==> src/rtl/tdm_mux4x1_if.sv <==
// Lane-side and stream-side signals of the 4-to-1 TDM multiplexer.
// slave = the mux, master = the environment driving lanes and sinking output.
interface tdm_mux4x1_if #(
  parameter int WIDTH = 8
);
  logic [4*WIDTH-1:0] in_data;
  logic [3:0]         in_valid;
  logic [3:0]         in_ready;
  logic [WIDTH-1:0]   out_data;
  logic [1:0]         out_sel;
  logic               out_valid;
  logic               out_ready;

  modport slave (
    input  in_data,
    input  in_valid,
    output in_ready,
    output out_data,
    output out_sel,
    output out_valid,
    input  out_ready
  );

  modport master (
    output in_data,
    output in_valid,
    input  in_ready,
    input  out_data,
    input  out_sel,
    input  out_valid,
    output out_ready
  );
endinterface

==> src/rtl/tdm_mux4x1.sv <==
// Round-robin 4-to-1 TDM mux with a single registered output word.
// out_sel tags each word with its source lane for a downstream demux.
module tdm_mux4x1 #(
  parameter int WIDTH = 8
) (
  input  logic           clk,
  input  logic           rst,
  tdm_mux4x1_if.slave    bus
);

  logic [WIDTH-1:0] out_data_q, out_data_d;
  logic [1:0]       out_sel_q, out_sel_d;
  logic             out_valid_q, out_valid_d;
  logic [1:0]       ptr_q, ptr_d;

  logic       load;
  logic       gnt_vld;
  logic [1:0] gnt_idx;
  logic [1:0] idx;

  assign load = !out_valid_q || bus.out_ready;

  // Walk from the farthest lane back to ptr so the closest valid lane wins.
  always_comb begin
    gnt_vld = 1'b0;
    gnt_idx = 2'd0;
    idx     = 2'd0;
    for (int i = 3; i >= 0; i--) begin
      idx = ptr_q + 2'(i);
      if (bus.in_valid[idx]) begin
        gnt_vld = 1'b1;
        gnt_idx = idx;
      end
    end
  end

  always_comb begin
    bus.in_ready = 4'b0000;
    if (!rst && load && gnt_vld)
      bus.in_ready = 4'b0001 << gnt_idx;
  end

  always_comb begin
    out_data_d  = out_data_q;
    out_sel_d   = out_sel_q;
    out_valid_d = out_valid_q;
    ptr_d       = ptr_q;
    if (load) begin
      if (gnt_vld) begin
        out_data_d  = bus.in_data[gnt_idx*WIDTH +: WIDTH];
        out_sel_d   = gnt_idx;
        out_valid_d = 1'b1;
        ptr_d       = gnt_idx + 2'd1;
      end else begin
        out_valid_d = 1'b0;
      end
    end
  end

  always_ff @(posedge clk or posedge rst) begin
    if (rst) begin
      out_data_q  <= '0;
      out_sel_q   <= 2'd0;
      out_valid_q <= 1'b0;
      ptr_q       <= 2'd0;
    end else begin
      out_data_q  <= out_data_d;
      out_sel_q   <= out_sel_d;
      out_valid_q <= out_valid_d;
      ptr_q       <= ptr_d;
    end
  end

  assign bus.out_data  = out_data_q;
  assign bus.out_sel   = out_sel_q;
  assign bus.out_valid = out_valid_q;

endmodule

==> src/flat_wrapper.sv <==
// flat-port wrapper written by rule: the top's interface ports become plain ports
module tdm_mux4x1_flat 
#(
  parameter int WIDTH = 8
)
  (clk, rst, bus_in_data, bus_in_valid, bus_in_ready, bus_out_data, bus_out_sel, bus_out_valid, bus_out_ready);
  tdm_mux4x1_if #(.WIDTH(WIDTH)) bus_i ();
  input  logic clk;
  input  logic rst;
  input wire logic [$bits(bus_i.in_data)-1:0] bus_in_data;
  input wire logic [$bits(bus_i.in_valid)-1:0] bus_in_valid;
  output wire logic [$bits(bus_i.in_ready)-1:0] bus_in_ready;
  output wire logic [$bits(bus_i.out_data)-1:0] bus_out_data;
  output wire logic [$bits(bus_i.out_sel)-1:0] bus_out_sel;
  output wire logic [$bits(bus_i.out_valid)-1:0] bus_out_valid;
  input wire logic [$bits(bus_i.out_ready)-1:0] bus_out_ready;
  assign bus_i.in_data = bus_in_data;
  assign bus_i.in_valid = bus_in_valid;
  assign bus_in_ready = bus_i.in_ready;
  assign bus_out_data = bus_i.out_data;
  assign bus_out_sel = bus_i.out_sel;
  assign bus_out_valid = bus_i.out_valid;
  assign bus_i.out_ready = bus_out_ready;
  tdm_mux4x1 #(.WIDTH(WIDTH)) u_core (.clk(clk), .rst(rst), .bus(bus_i));
endmodule
==> config.mk <==
export PLATFORM = ihp-sg13g2
export DESIGN_NAME = tdm_mux4x1_flat
export DESIGN_NICKNAME = d
export VERILOG_FILES = /design/src/rtl/tdm_mux4x1_if.sv /design/src/rtl/tdm_mux4x1.sv /design/src/flat_wrapper.sv
export SDC_FILE = /design/constraint.sdc
export NUM_CORES = 1
export LEC_CHECK = 0
export BUFFER_PORTS_ARGS = -buffer_cell sg13g2_buf_2
export CAP_MARGIN = 20
export CORE_MARGIN = 35
export CORE_UTILIZATION = 38
export CTS_CLUSTER_SIZE = 7
export DETAILED_ROUTE_END_ITERATION = 8
export PLACE_DENSITY = 0.7
export SKIP_CTS_REPAIR_TIMING = 1
export SLEW_MARGIN = 20
export SYNTH_ARGS = -nofsm -noshare
export SYNTH_HDL_FRONTEND = slang
export SYNTH_SLANG_ARGS = --single-unit
==> constraint.sdc <==
create_clock -name clk -period 2.6 [get_ports clk]
set_clock_uncertainty 0.05 [all_clocks]
set_input_delay 0.26 -clock clk [delete_from_list [all_inputs] [get_ports clk]]
set_output_delay 0.26 -clock clk [all_outputs]
set_load 0.005 [all_outputs]
Word level (Yosys, flattened, before mapping). Cells that the tools add are included.

Add/subtract/negate cells: 4. Order comparisons: 4. Shifts and indexed selects: 2. Muxes and demuxes: 18. Reductions and logical operators: 6.

Operators with widths (count): indexed part select 32 x 6 -> 8 bit (1); < comparator 2 x 3 -> 1 bit (second input constant) (4); 2-to-1 mux 1 bit (9); binary-select mux 1 bit (select 2 bit) (4); 2-to-1 mux 2 bit (4); adder 2 x 1 -> 2 bit (second input constant) (2); adder 2 bit (second input constant) (2); 2-to-1 mux 4 bit (1); left shift 1 x 2 -> 4 bit (first input constant) (1); logical AND 1 bit (2); logical NOT 1 bit (2); AND reduction 2 bit (1); logical OR 1 bit (1).

Flip-flop bits (word level): 13. Bits of input ports: 39. Output and inout port bits: 15. Logic and storage cells: 38.

Logic depth before layout (Yosys ltp). Gate-level depths: netlist of the first run.

Depth after elaboration: 9. Depth in mapped cells: 7. Gate-level depth less buffers: 5.

Least setup slack after synthesis of the first run. No wires, ideal clock.

Path type: input to output. Start point: input bus_out_ready. End point: output bus_in_ready[2]. Data arrival time: 877 ps. Required time: 2290 ps. Path slack: 1413 ps. Cell stages on the path: 6. Path buffers: 2. Cells stage by stage: nor2b_1 > or2_1 > buf_8 > nor3_1 > buf_4 > and3_1.

Longest elaborated chain between the ends: 4.

RTL lines: start: declaration (line flat_wrapper.sv:16) `input wire logic [$bits(bus_i.out_ready)-1:0] bus_out_ready;`; logical OR 1 bit (line tdm_mux4x1.sv:21) `assign load = !out_valid_q || bus.out_ready;`; logical AND 1 bit (2 in a row) (line tdm_mux4x1.sv:39) `if (!rst && load && gnt_vld)`; 2-to-1 mux 4 bit (line tdm_mux4x1.sv:39); end: declaration (line flat_wrapper.sv:12) `output wire logic [$bits(bus_i.in_ready)-1:0] bus_in_ready;`.

Every way passes these cells.

Final worst setup path of the first run.
Start point: register u_core.out_valid_q (netlist: u_core.bus.out_valid). End point: output bus_in_ready[2].

Longest elaborated chain between the ends: 5.

RTL lines: start: declaration (line tdm_mux4x1.sv:13) `logic out_valid_q, out_valid_d;`; start signal: assignment (line tdm_mux4x1.sv:69) `out_valid_q <= out_valid_d;`; logical NOT 1 bit (line tdm_mux4x1.sv:21); logical OR 1 bit (line tdm_mux4x1.sv:21); logical AND 1 bit (2 in a row) (line tdm_mux4x1.sv:39); 2-to-1 mux 4 bit (line tdm_mux4x1.sv:39).

Every way passes these cells.

==> results list, run 1 <==
- Worst Hold Class: in2reg
- The worst register-to-register path ends at u_core.bus.out_data[5].
* Starting DRT DRC Count: 48
- After detailed routing, the number of vias per cell comes to between 5 and 6.
- Worst slew margin: roughly 90%
- Final min period: approximately 1700 ps
* # diodes: 0
* Critical-path cell list: nor2b_1 -> or2_1 -> nor3_1 -> buf_1 -> and3_1 -> buf_2
- H-tree lvl count: 1
- The slowest stage of the critical path belongs to the cell sg13g2_nor3_1.
- Family with the most delay on the worst path: simple AND/OR/NAND/NOR gates
* Number of distinct standard cells referenced by the synthesized netlist: 26
- Combinational cell fraction of total power: 37.0%
- Cell taking the most area after synthesis: sg13g2_dfrbpq_1
- No sink is reached through more buffers than the 2 on the longest clock path.
- Via count of the first global-routing pass: about 990
* Routed len/inst: roughly 32 um
- Clock-pin slew was measured on the worst setup and hold paths at 80 ps.
* Count of cells along the worst hold path: 3
- Clk pwr share: 9.2%
* Post-route antenna net violation count: 0
- Setup repair after global routing left no endpoint under its margin.
- Setup-violating endpoint count in the final report: 0
- Reg2Reg Launch Point: u_core.ptr_q[1]
* Total gr overflow: 0
- 1st-pass router iterations: 4
- Drc violations: 0
- Core area: approximately 0.004 sq mm
- Sequential elements use 37.6% of the synthesized area.
* Critical path depth: 6
- Setup slack closes at roughly 920 ps.
- The first global-routing pass estimated approximately 7300 um of wire.
- At the worst endpoint, the required time is about 2300 ps.
* Flip-flop cell with the highest count after synthesis: sg13g2_dfrbpq_1
* Leakage power of the design: approximately 0.13 uW
* Number of buffers and inverters on the critical path: 2
* Area share of the largest cell type after synthesis: 37.6%
* Detail Route Metal3 WL: about 2500 um
- Buffers inserted during clock tree synthesis total 3.
- Of all nets on the critical path, the largest fanout is 8.
* Internal Power: between 500 and 600 uW
* Endpoint class of the critical path: output port
* Final Util: 52.3%
* Pins over their fanout limit: 0
- Across the placement rows, the number of tap cells is 0.
* Most numerous cell types in the synthesized netlist: sg13g2_a22oi_1 (16), sg13g2_and2_1 (16), sg13g2_dfrbpq_1 (13), sg13g2_nor2_1 (13), sg13g2_a221oi_1 (9)
* Seq cells post-synth: 13
- In the post-synthesis netlist, the biggest area contributors are sg13g2_dfrbpq_1 (38%), sg13g2_a22oi_1 (10%), sg13g2_and2_1 (8.6%).
* Clock network latency to the later pin of the worst-skew pair: around 180 ps
- Startpoint of the most critical setup path: u_core.bus.out_valid
- For this block, the via count after detailed routing is 950.
* Root buffer selected by CTS: sg13g2_buf_2
- Dividing the final minimum period by the clock period gives ~65%.
* Post-synthesis average cell area: roughly 16 sq um
- Routed wire length: around 5300 um
* Layout Nets: 206
- Static timing analysis puts the maximum clock frequency at around 600 MHz.
- The number of antenna violations at the first check in global routing came to 0.
- Across the run, the number of max-cap violations was 0.
* Die extent in x: approximately 140 um
- Entering global routing, the biggest net connects 9 pins.
- The flow ran to the end, and the final reports show no timing, DRC or antenna violations.
* Layout overhead on the synthesized area: 23.7%
- Wire segments on Metal4 add up to roughly 24 um in the final route.
- For the worst setup path, the data arrival time is between 1000 and 1500 ps.
* Die Footprint: roughly 0.019 sq mm
- Instance count of the mapped netlist: 109
* Total count of max-transition violations in the final report: 0
* Number of rows in the core area: 16
- Max IR drop VDD: roughly 3300 uV
* Switching fraction of total power: between 20% and 30%
* GRT Resource Usage Total: approximately 3.8%
- Total of buffers placed on input and output ports: 53
- The congestion estimate from routability-driven global placement came to between 0.5 and 0.6.
- HPWL after detailed placement: roughly 4600 um
* Capture point of the critical path: bus_in_ready[2]
- Critical path launch point type: flip-flop
* Count of yosys warnings during synthesis: 1
- Counting cells, the worst reg-to-reg path comes to 6.
- The clock net in this run drives a total of 13 sinks.
* Syn_nets: about 150
- Dividing total power by cell area gives a power density of ~350 mW/mm^2.
- Crit Path Category: reg2out
- Summed over all failing endpoints, the final setup total negative slack is 0 ps.
- Hold Fails Final Rpt: 0
- Dpl ws: a little under 1000 ps
* Area of the mapped netlist: between 0.0015 and 0.002 sq mm
* Critical Path Max Stage Delay: 240 ps
- Share of final-layout standard cells stronger than drive strength 1: 37.3%
- In this run the register-to-register setup slack is 1260 ps.
- TritonCTS built the clock tree.
- Summed over all nets, the switching power comes to ~220 uW.
- For this configuration, the core starts out at a cell density of a little over two fifths.
* Metal2 WL: 2720 um
* I/O pin count: between 50 and 60
- For the pin with the worst max-slew slack, the measured transition is about 260 ps.
- Vertical extent of the die: between 100 and 150 um
* Reg power frac: between 50% and 60%
==> power groups by stage <==
stage | combinational, uW | clock (uW) | sequential [uW]
after CTS | 276 | 67.3 | 392
final | 269 | 66.7 | 392
after detailed placement | 277 | 0 | 395
after global routing | 302 | 72.0 | 397
after global placement | 269 | 0 | 397
after floorplan | 201 | 0 | 391
==> worst register-to-register path, stage by stage, from the launching register on <==
cell and delay [ps]:
sg13g2_dfrbpq_1 250, sg13g2_nand2b_1 120, sg13g2_a21oi_2 100, sg13g2_or3_1 200
sg13g2_buf_1 190, sg13g2_a22oi_1 120, sg13g2_a221oi_1 160
==> routing by layer <==
layer	GRT usage, %	up-vias	share of wire (%)
Metal4	0	0	0.45
Metal2	8.47	419	52
Metal3	6.72	10	48
Metal1	-	521	-
Metal5	0	-	0
==> cell usage in the layout, fill, tap and decap left out <==
cell	instances
sg13g2_a21o_1	1
sg13g2_a21oi_1	3
sg13g2_a21oi_2	2
sg13g2_a221oi_1	9
sg13g2_a22oi_1	16
sg13g2_and2_1	16
sg13g2_and3_1	2
sg13g2_buf_1	9
sg13g2_buf_2	56
sg13g2_dfrbpq_1	13
sg13g2_inv_1	4
sg13g2_nand2_1	2
sg13g2_nand2_2	1
sg13g2_nand2b_1	4
sg13g2_nor2_1	13
sg13g2_nor2_2	2
sg13g2_nor2b_1	2
sg13g2_nor3_1	4
sg13g2_nor4_2	1
sg13g2_o21ai_1	2
sg13g2_or2_1	2
sg13g2_or3_1	1
sg13g2_xor2_1	1
==> logic make-up (layout without fill, tap and decap cells) <==
| logic type | after synthesis | after routing | share of synthesized area, % |
|---|---|---|---|
| AND/OR/NAND/NOR | 50 | 50 | 26.9 |
| XOR/XNOR | 1 | 1 | 0.858 |
| buffers and inverters | 12 | 69 | 11.5 |
| flip-flops | 13 | 13 | 37.6 |
| AO/OA/AOI/OAI | 33 | 33 | 23.1 |
==> stage by stage <==
stage               cells  total power (uW)  cell area (sq um)  hold WS, ps
finish                166               728               2090          229
global route          166               771               2090          230
CTS                   166               735               2090          229
detailed placement    162               672               2060          227
global placement      162               666               2060          233
floorplan             109               592               1690          220
==> how the worst min path moves through the flow <==
| stage | start | to | slack, ps |
|---|---|---|---|
| finish | bus_out_ready | u_core.bus.out_valid | 230 |
| detailed placement | u_core.bus.out_sel[0] | u_core.bus.out_sel[0] | 230 |
| global route | bus_out_ready | u_core.bus.out_valid | 230 |
| global placement | u_core.bus.out_sel[0] | u_core.bus.out_sel[0] | 230 |
| floorplan | u_core.bus.out_sel[0] | u_core.bus.out_sel[0] | 220 |
| CTS | bus_out_ready | u_core.bus.out_valid | 230 |
==> cell type report <==
| cell class | count | area [sq um] |
|---|---|---|
| repair buffers | 62 | 546 |
| clock buffers | 3 | 27.2 |
| multi-input cells | 84 | 862 |
| inverters | 3 | 16.3 |
| flip-flops and latches | 13 | 637 |
| fillers | 252 | 1910 |
| clock inverters | 1 | 5.44 |
==> sequential cells by signal, summed over array words and instances, names as in the netlist <==
name                  cells
u_core.bus.out_data       8
u_core.ptr_q              2
u_core.bus.out_sel        2
u_core.bus.out_valid      1
Note: power is estimated with default switching activity, not from simulation.
==> inputs of run 2 (changes only) <==
- clock period: 2.6 -> 1.8 ns (I/O delays scaled with it)
==> run 2 against run 1 <==
Wire length increased by 0.87%. Sequential share of layout area fell by 0.21 points. Register-to-register slack worse by 930 ps. Die area stayed put. Via count up 3.6%. Count of clock-buffer cells in the layout is the same. Critical path type unchanged. Worst hold slack got worse by 70 ps. Non-clock buffer count grew 2. Critical path depth down 1. First-iteration DRC count down 15%. Global-route usage increased by 0.087 points.
==> results list, run 2 (synthesis gave the netlist of run 1 again) <==
* Final non-filler cell area: 0.00211 sq mm (+0.69%)
* Status: complete, no violations
- Final Hold Slack: 159 ps (-69.9 ps)
- Worst slew margin: 84.6% (-5.0 points)
- STA classifies the critical path startpoint as a flip-flop.
* RSZ-0062 raised after global routing: no
- Detail Route Metal3 WL: 2600 um (+2.4%)
* Number of filler instances in the final layout: 263 (+4.4%)
- Number of rows in the core area: 16 (unchanged)
* Clk pin slew, worst setup/hold paths: 70 ps (about the same)
* Global-route wire length before repair: 7580 um (+3.3%)
- The post-route antenna net violation count is 0 (unchanged).
* Transition at the pin with the smallest max-transition slack: 387 ps (+126 ps)
* Die extent in x: 137 um (unchanged)
- Vertical extent of the die: 137 um (unchanged)
* Maxcap violations: 0 (unchanged)
- Most common library cell in the layout ignoring fill and taps: sg13g2_buf_2
* Internal Power: 743 uW (+45%)
- The detailed router's first-iteration violation count was 41 (-15%).
* Gp weighted congestion: 0.565 (+0.18%)
* Routed wire length: 5320 um (+0.87%)
- Number of antenna violations at the first check in global routing: 0 (unchanged)
- Combinational cell fraction of total power: 37.6% (+0.6 points)
* Crit Path Max Fanout: 7 (-1)
- Power Total: 1050 uW (+45%)
- Leakage power of the design: 0.125 uW (-2.9%)
- Layout overhead on the synthesized area: 24.5%
- The worst hold path begins at bus_out_ready.
* Share of final-layout standard cells stronger than drive strength 1: 36.9% (-0.44 points)
- The total congestion overflow after global routing was 0 (unchanged).
- Setup-violating endpoint count in the final report: 0 (unchanged)
* Clock network latency to the later pin of the worst-skew pair: 170 ps (about the same)
* Pins over their fanout limit: 0 (unchanged)
- Core area: 0.00401 sq mm (unchanged)
* Metal2 WL: 2680 um (-1.4%)
* Layout Nets: 208 (+0.97%)
- The endpoint identified for the worst register-to-register timing path is u_core.bus.out_data[0].
- The floorplan die area is 0.0187 sq mm (unchanged).
* FMAX: 669 MHz
* Commonest non-fill, non-tap cells in the layout: sg13g2_buf_2 (56), sg13g2_and2_1 (16), sg13g2_a22oi_1 (16), sg13g2_nor2_1 (13), sg13g2_dfrbpq_1 (13)
- The startpoint identified for the worst register-to-register timing path is u_core.ptr_q[1].
* Drc violations: 0 (unchanged)
- Worst Hold Class: in2reg
* Ratio of final minimum period to clock period: roughly 83%
- Max reg flops: 8 (unchanged)
- Starting utilization of the core area: 42.3% (unchanged)
- The count of inserted antenna diode cells is 0 (unchanged).
- The total placed instance area came to 0.00208 sq mm (+0.70%).
- STA classifies the critical path endpoint as an output port.
- The sum of negative setup slack was 0 ps (unchanged).
* Total count of max-transition violations in the final report: 0 (unchanged)
- Reg power frac: 53.8% (about the same)
- The path with the worst hold slack has its endpoint at u_core.bus.out_valid.
- GRT Resource Usage Total: 3.84% (+0.087 points)
- The clock buffer count from CTS is 3 (unchanged).
* Max IR drop VDD: 4090 uV (+23%)
- For the finished layout, the period the worst path requires is ~1500 ps.
* H-tree lvl count: 1 (unchanged)
- Worst-case reg-to-reg path depth: 7 (+1)
- The critical path data arrival time is 1260 ps (-110 ps).
* I/O pin count: 54 (unchanged)
- HPWL after detailed placement: 4680 um (+0.86%)
* Maximum count of clock buffers along a single path: 2 (unchanged)
- Total of buffers placed on input and output ports: 53 (unchanged)
- The total number of tap cells was 0 (unchanged).
- The Metal4 layer wire length in the routed design was 47 um (+96%).
- Final Util: 52.6% (+0.36 points)
- TritonCTS built the clock tree.
- Number of vias per cell after detailed routing: 5.86 (+2.3%)
- Switching power summed over all nets: 310 uW (+44%)
- Clk pwr share: 8.5% (-0.7 points)
- The via count of the first global-routing pass came to 1047 (+5.3%).
* Largest net degree at the start of global routing: 9 (unchanged)
- Root buffer selected by CTS: sg13g2_buf_2
- The ratio of total power to cell area came to 500 mW/mm^2 (+44%).
* Vias post-DR: 984 (+3.6%)
- Hold Fails Final Rpt: 0 (unchanged)
* Slack of the worst reg-to-reg path: 330 ps (-930 ps)
- The depth of the worst hold-timing path was 3 (unchanged).
- TritonCTS sink count: 13 (unchanged)
* 1st-pass router iterations: 4 (unchanged)
* Crit Path Category: reg2out
- The endpoint required time on the critical path is 1570 ps (-720 ps).
* Routed len/inst: 31.7 um (-0.33%)
- Switching fraction of total power: 29.5% (-0.15 points)
run 2: per-layer routing:
layer / up-vias / part of all wire [%] / GRT usage (%)
Metal1: 521 / - / -
Metal2: 453 / 50 / 8.59
Metal3: 10 / 49 / 6.93
Metal4: 0 / 0.88 / 0
Metal5: - / 0 / 0
run 2: layout make-up:
type,instances,area (sq um),area share (%)
inverters,3,16.3,0.775
flip-flops and latches,13,637,30.2
repair buffers,64,561,26.6
clock inverters,1,5.44,0.258
clock buffers,3,27.2,1.29
multi-input cells,84,862,40.9
run 2: worst max path at each step:
stage                              start                     end  slack, ps  depth (start not counted)
CTS                 u_core.bus.out_valid         bus_in_ready[2]        300                          5
detailed placement       bus_in_valid[2]  u_core.bus.out_data[0]        390                          8
floorplan           u_core.bus.out_valid         bus_in_ready[2]        740                          6
global placement         bus_in_valid[3]  u_core.bus.out_data[0]        460                          6
finish              u_core.bus.out_valid         bus_in_ready[3]        310                          5
global route        u_core.bus.out_valid         bus_in_ready[3]        180                          5
run 2: critical path, stage by stage (launching register included):
cell and delay, ps:
sg13g2_dfrbpq_1 190, sg13g2_nor2b_1 90, sg13g2_or2_1 190, sg13g2_nor3_1 340, sg13g2_and3_1 210, sg13g2_buf_2 80
run 2: through the flow:
stage / setup WS [ps] / std cells
6_report: 305 / 168
5_1_grt: 180 / 168
4_1_cts: 298 / 168
3_5_place_dp: 388 / 164
3_3_place_gp: 458 / 164
2_1_floorplan: 742 / 109
run 2: power by group through the flow:
| stage | Combinational (uW) | Clock [uW] | Sequential [uW] |
|---|---|---|---|
| 2_1_floorplan | 290 | 0 | 565 |
| 3_3_place_gp | 390 | 0 | 570 |
| 3_5_place_dp | 403 | 0 | 571 |
| 4_1_cts | 402 | 93.0 | 566 |
| 5_1_grt | 444 | 103 | 573 |
| 6_report | 396 | 89.7 | 567 |
==> inputs of run 3 (changes only) <==
- ABC_AREA: default -> 1
- PLACE_DENSITY: 0.7 -> 0.67
- clock period: 1.8 -> 1.5 ns (I/O delays scaled with it)
==> run 3 against run 2 <==
The run now ends with setup timing unresolved. Register-to-register slack lost 300 ps. Core utilization is 3.6 points higher. Count of clock-buffer cells in the layout did not move. Global-route usage barely moved. Flip-flop and latch count unchanged. Cell count up 45%. Worst hold slack worse by 11 ps. Final area up 32%. Setup slack worse by 310 ps. First-iteration DRC count down 17%. Synthesized area grew 20%. Critical endpoint is now bus_in_ready[0]. Highest routed layer unchanged.
==> results list, run 3 <==
- GRT Resource Usage Total: 3.82% (-0.020 points)
* Dominant combinational cell family by area after synthesis: simple AND/OR/NAND/NOR gates
* Slack of the worst reg-to-reg path: 30 ps (-300 ps)
- The share of the synthesized area in the top cell type is 31.4% (-6.3 points).
- HPWL after detailed placement: 5030 um (+7.5%)
- The xor and xnor fraction of the mapped netlist area came to 1.43% (+0.57 points).
- The largest buffer count on any clock path came to 2 (unchanged).
* Global-route wire length before repair: 8340 um (+10%)
- Max reg flops: 8 (unchanged)
* Clk pin slew, worst setup/hold paths: 50 ps (-20 ps)
- The critical path data arrival time came to 1300 ps (+40 ps).
- In the finished design, the share of the clock period the worst path needs comes to 100%.
* Share of final-layout standard cells stronger than drive strength 1: 45.3% (+8.4 points)
* Crit Path Category: reg2out
- Maxcap violations: 0 (unchanged)
* Most common library cell in the layout ignoring fill and taps: sg13g2_buf_2
- The combined area of all synthesized cells was 0.00203 sq mm (+20%).
- The Metal4 layer wire length in the routed design was 20 um (-57%).
* Layout overhead on the synthesized area: 37.5%
* Die extent in x: 143 um (+4.6%)
- Number of distinct standard cells referenced by the synthesized netlist: 24 (-7.7%)
* Total gr overflow: 0 (unchanged)
- The placeable core region is 0.00496 sq mm (+24%).
- Number of rows in the core area: 18 (+2)
* Vias post-DR: 1206 (+23%)
- The detail-routed via count per cell came to 4.96 (-15%).
- Gp weighted congestion: 0.521 (-7.9%)
- The simple-gate portion of the synthesized area is 50.6% (+24 points).
- In the synthesized netlist, the cells that appear most often are sg13g2_nand3_1 (27), sg13g2_nand2_1 (21), sg13g2_dfrbpq_1 (13).
- The final setup violation count is 2 (+2).
* Fin Setup TNS: -7.70 ps (-7.70 ps)
* Largest net degree at the start of global routing: 9 (unchanged)
- The total detailed-routing wirelength came to 6050 um (+14%).
* Endpoint class of the critical path: output port
- The floorplan die area came to 0.0205 sq mm (+9.5%).
- RSZ-0062 raised after global routing: yes
- Commonest non-fill, non-tap cells in the layout: sg13g2_buf_2 (55), sg13g2_nand3_1 (27), sg13g2_buf_1 (26), sg13g2_nand2_1 (16)
- Pins over their fanout limit: 0 (unchanged)
- The proportion of synthesized chip area in sequential cells came to 31.4% (-6.3 points).
* Final std cells w/o fill: 243 (+45%)
* Flip-flop cell with the highest count after synthesis: sg13g2_dfrbpq_1
- The count of fill cells added during filler insertion is 309 (+17%).
- TritonCTS built the clock tree.
* Seq cells post-synth: 13 (unchanged)
* Well Taps: 0 (unchanged)
* Routed len/inst: 24.9 um (-21%)
- Total count of max-transition violations in the final report: 0 (unchanged)
- The count of inserted antenna diode cells came to 0 (unchanged).
- The worst setup path is launched from a flip-flop.
* Vertical extent of the die: 143 um (+4.6%)
* TritonCTS sink count: 13 (unchanged)
- The Metal3 wire length came to 2630 um (+1.5%).
- The number of nets in the synthesized netlist came to 200 (+35%).
- The endpoint required time on the critical path was 1300 ps (-270 ps).
- The post-route DRC violation count came to 0 (unchanged).
* Final critical-path setup slack: -4.52 ps (-310 ps)
- The number of cells after detailed placement was 221 (+35%).
- Failing checks: setup timing
- Footprint of the multi-input gates: 0.00127 sq mm (+47%)
- The post-synthesis area per instance is 12.6 sq um (-19%).
- Via count of the first global-routing pass: 1255 (+20%)
* Layout Nets: 283 (+36%)
- The clock buffer count from CTS is 3 (unchanged).
- Complex-gate fraction of the synthesized area: 7.51% (-16 points)
- Root buffer selected by CTS: sg13g2_buf_4
* H-tree lvl count: 1 (unchanged)
- The clock latency on the worst-skew pair came to 180 ps (about the same).
* Total of buffers placed on input and output ports: 53 (unchanged)
* Hold Fails Final Rpt: 0 (unchanged)
- I/O pin count: 54 (unchanged)
- Starting utilization of the core area: 40.9% (-1.4 points)
* Number of antenna violations at the first check in global routing: 0 (unchanged)
* Crit Path Max Fanout: 8 (+1)
* Cell types with the largest area share after synthesis: sg13g2_dfrbpq_1 (31%), sg13g2_nand3_1 (12%), sg13g2_nand2_1 (7.5%)
- The flow ran to the end, but the final reports show violations.
- Metal2 WL: 3400 um (+27%)
* Count of yosys warnings during synthesis: 1 (unchanged)
- The worst-case hold slack is 148 ps (-10.9 ps).
* Most used standard cell by instance count after synthesis: sg13g2_nand3_1
* Instance count of the mapped netlist: 161 (+48%)
* Worst slew margin: 90.3% (+5.7 points)
- Cell taking the most area after synthesis: sg13g2_dfrbpq_1
- Starting DRT DRC Count: 34 (-17%)
* 1st-pass router iterations: 4 (unchanged)
- Worst Hold Class: in2reg
- Combined flip-flop and latch cell area: 640 sq um (+0.57%)
- Post-route antenna net violation count: 0 (unchanged)
* Transition at the pin with the smallest max-transition slack: 244 ps (-143 ps)
- Mux share of post-synthesis cell area: 0% (unchanged)
* FMAX: 665 MHz
- The routed design could run at a clock period as short as between 1500 and 2000 ps.
[run 3: cell count changes after synthesis, sizes merged, moves of 6 or more]
cell    before  now
a21oi        5   11
a221oi       9    0
a22oi       16    0
and2        16    1
inv          3   12
nand2        3   31
nand2b       4   10
nand3        0   27
nor2        15   22
nor2b        2   17
[run 3: path summary, 6_finish.rpt]
check                                          to  cells past startpoint                   from
setup / recovery                  bus_in_ready[0]                     13        u_core.ptr_q[0]
setup reg to reg           u_core.bus.out_data[6]                     12        u_core.ptr_q[0]
hold reg to reg             u_core.bus.out_sel[1]                      2  u_core.bus.out_sel[1]
min in group asynchronous         u_core.ptr_q[0]                      2                    rst
max in group asynchronous   u_core.bus.out_sel[0]                      3                    rst
hold / removal               u_core.bus.out_valid                      3          bus_out_ready
[run 3: critical path, cell delays in order (launching register included)]
cell and delay (ps):
sg13g2_dfrbpq_2 250, sg13g2_buf_8 100, sg13g2_nand2_1 40, sg13g2_nand2_2 70, sg13g2_nor2_2 80, sg13g2_nor2_1 50
sg13g2_nand2_2 50, sg13g2_nand2_2 70, sg13g2_nand2_2 40, sg13g2_nand2_2 80, sg13g2_nor2_2 100, sg13g2_inv_1 50
sg13g2_nor2_1 50, sg13g2_buf_2 90
[run 3: stage by stage]
| stage | worst slack [ps] | utilization [%] | instance area, sq um |
|---|---|---|---|
| floorplan | 222 | - | 2030 |
| finish | -4.52 | 56.3 | 2790 |
| CTS | -191 | 51.2 | 2540 |
| global route | -103 | 56.3 | 2790 |
| detailed placement | 21.8 | 50.2 | 2490 |
| global placement | 54.7 | 50.2 | 2490 |
[run 3: area by class of cell]
cell class                 count  share of cell area, %
clock buffer                   3                   1.56
multi-input combinational    130                   45.4
clock inverter                 1                  0.195
timing repair buffer          84                   27.2
sequential                    13                   22.9
inverter                      12                   2.79
[run 3: logic make-up (layout without fill, tap and decap cells)]
group,count (synthesis),in the layout
flip-flops,13,13
AND/OR/NAND/NOR,112,112
buffers and inverters,18,100
XOR/XNOR,2,2
AO/OA/AOI/OAI,16,16
[run 3: per-layer routing]
layer	share of wire, %	GRT usage (%)	up-vias
Metal5	0	0	-
Metal2	56	8.70	513
Metal4	0.33	0	0
Metal3	44	6.77	4
Metal1	-	-	689
Power of run 3 is not shown: default switching activity piles up to over one toggle a cycle in this logic, so the estimate is an artifact.
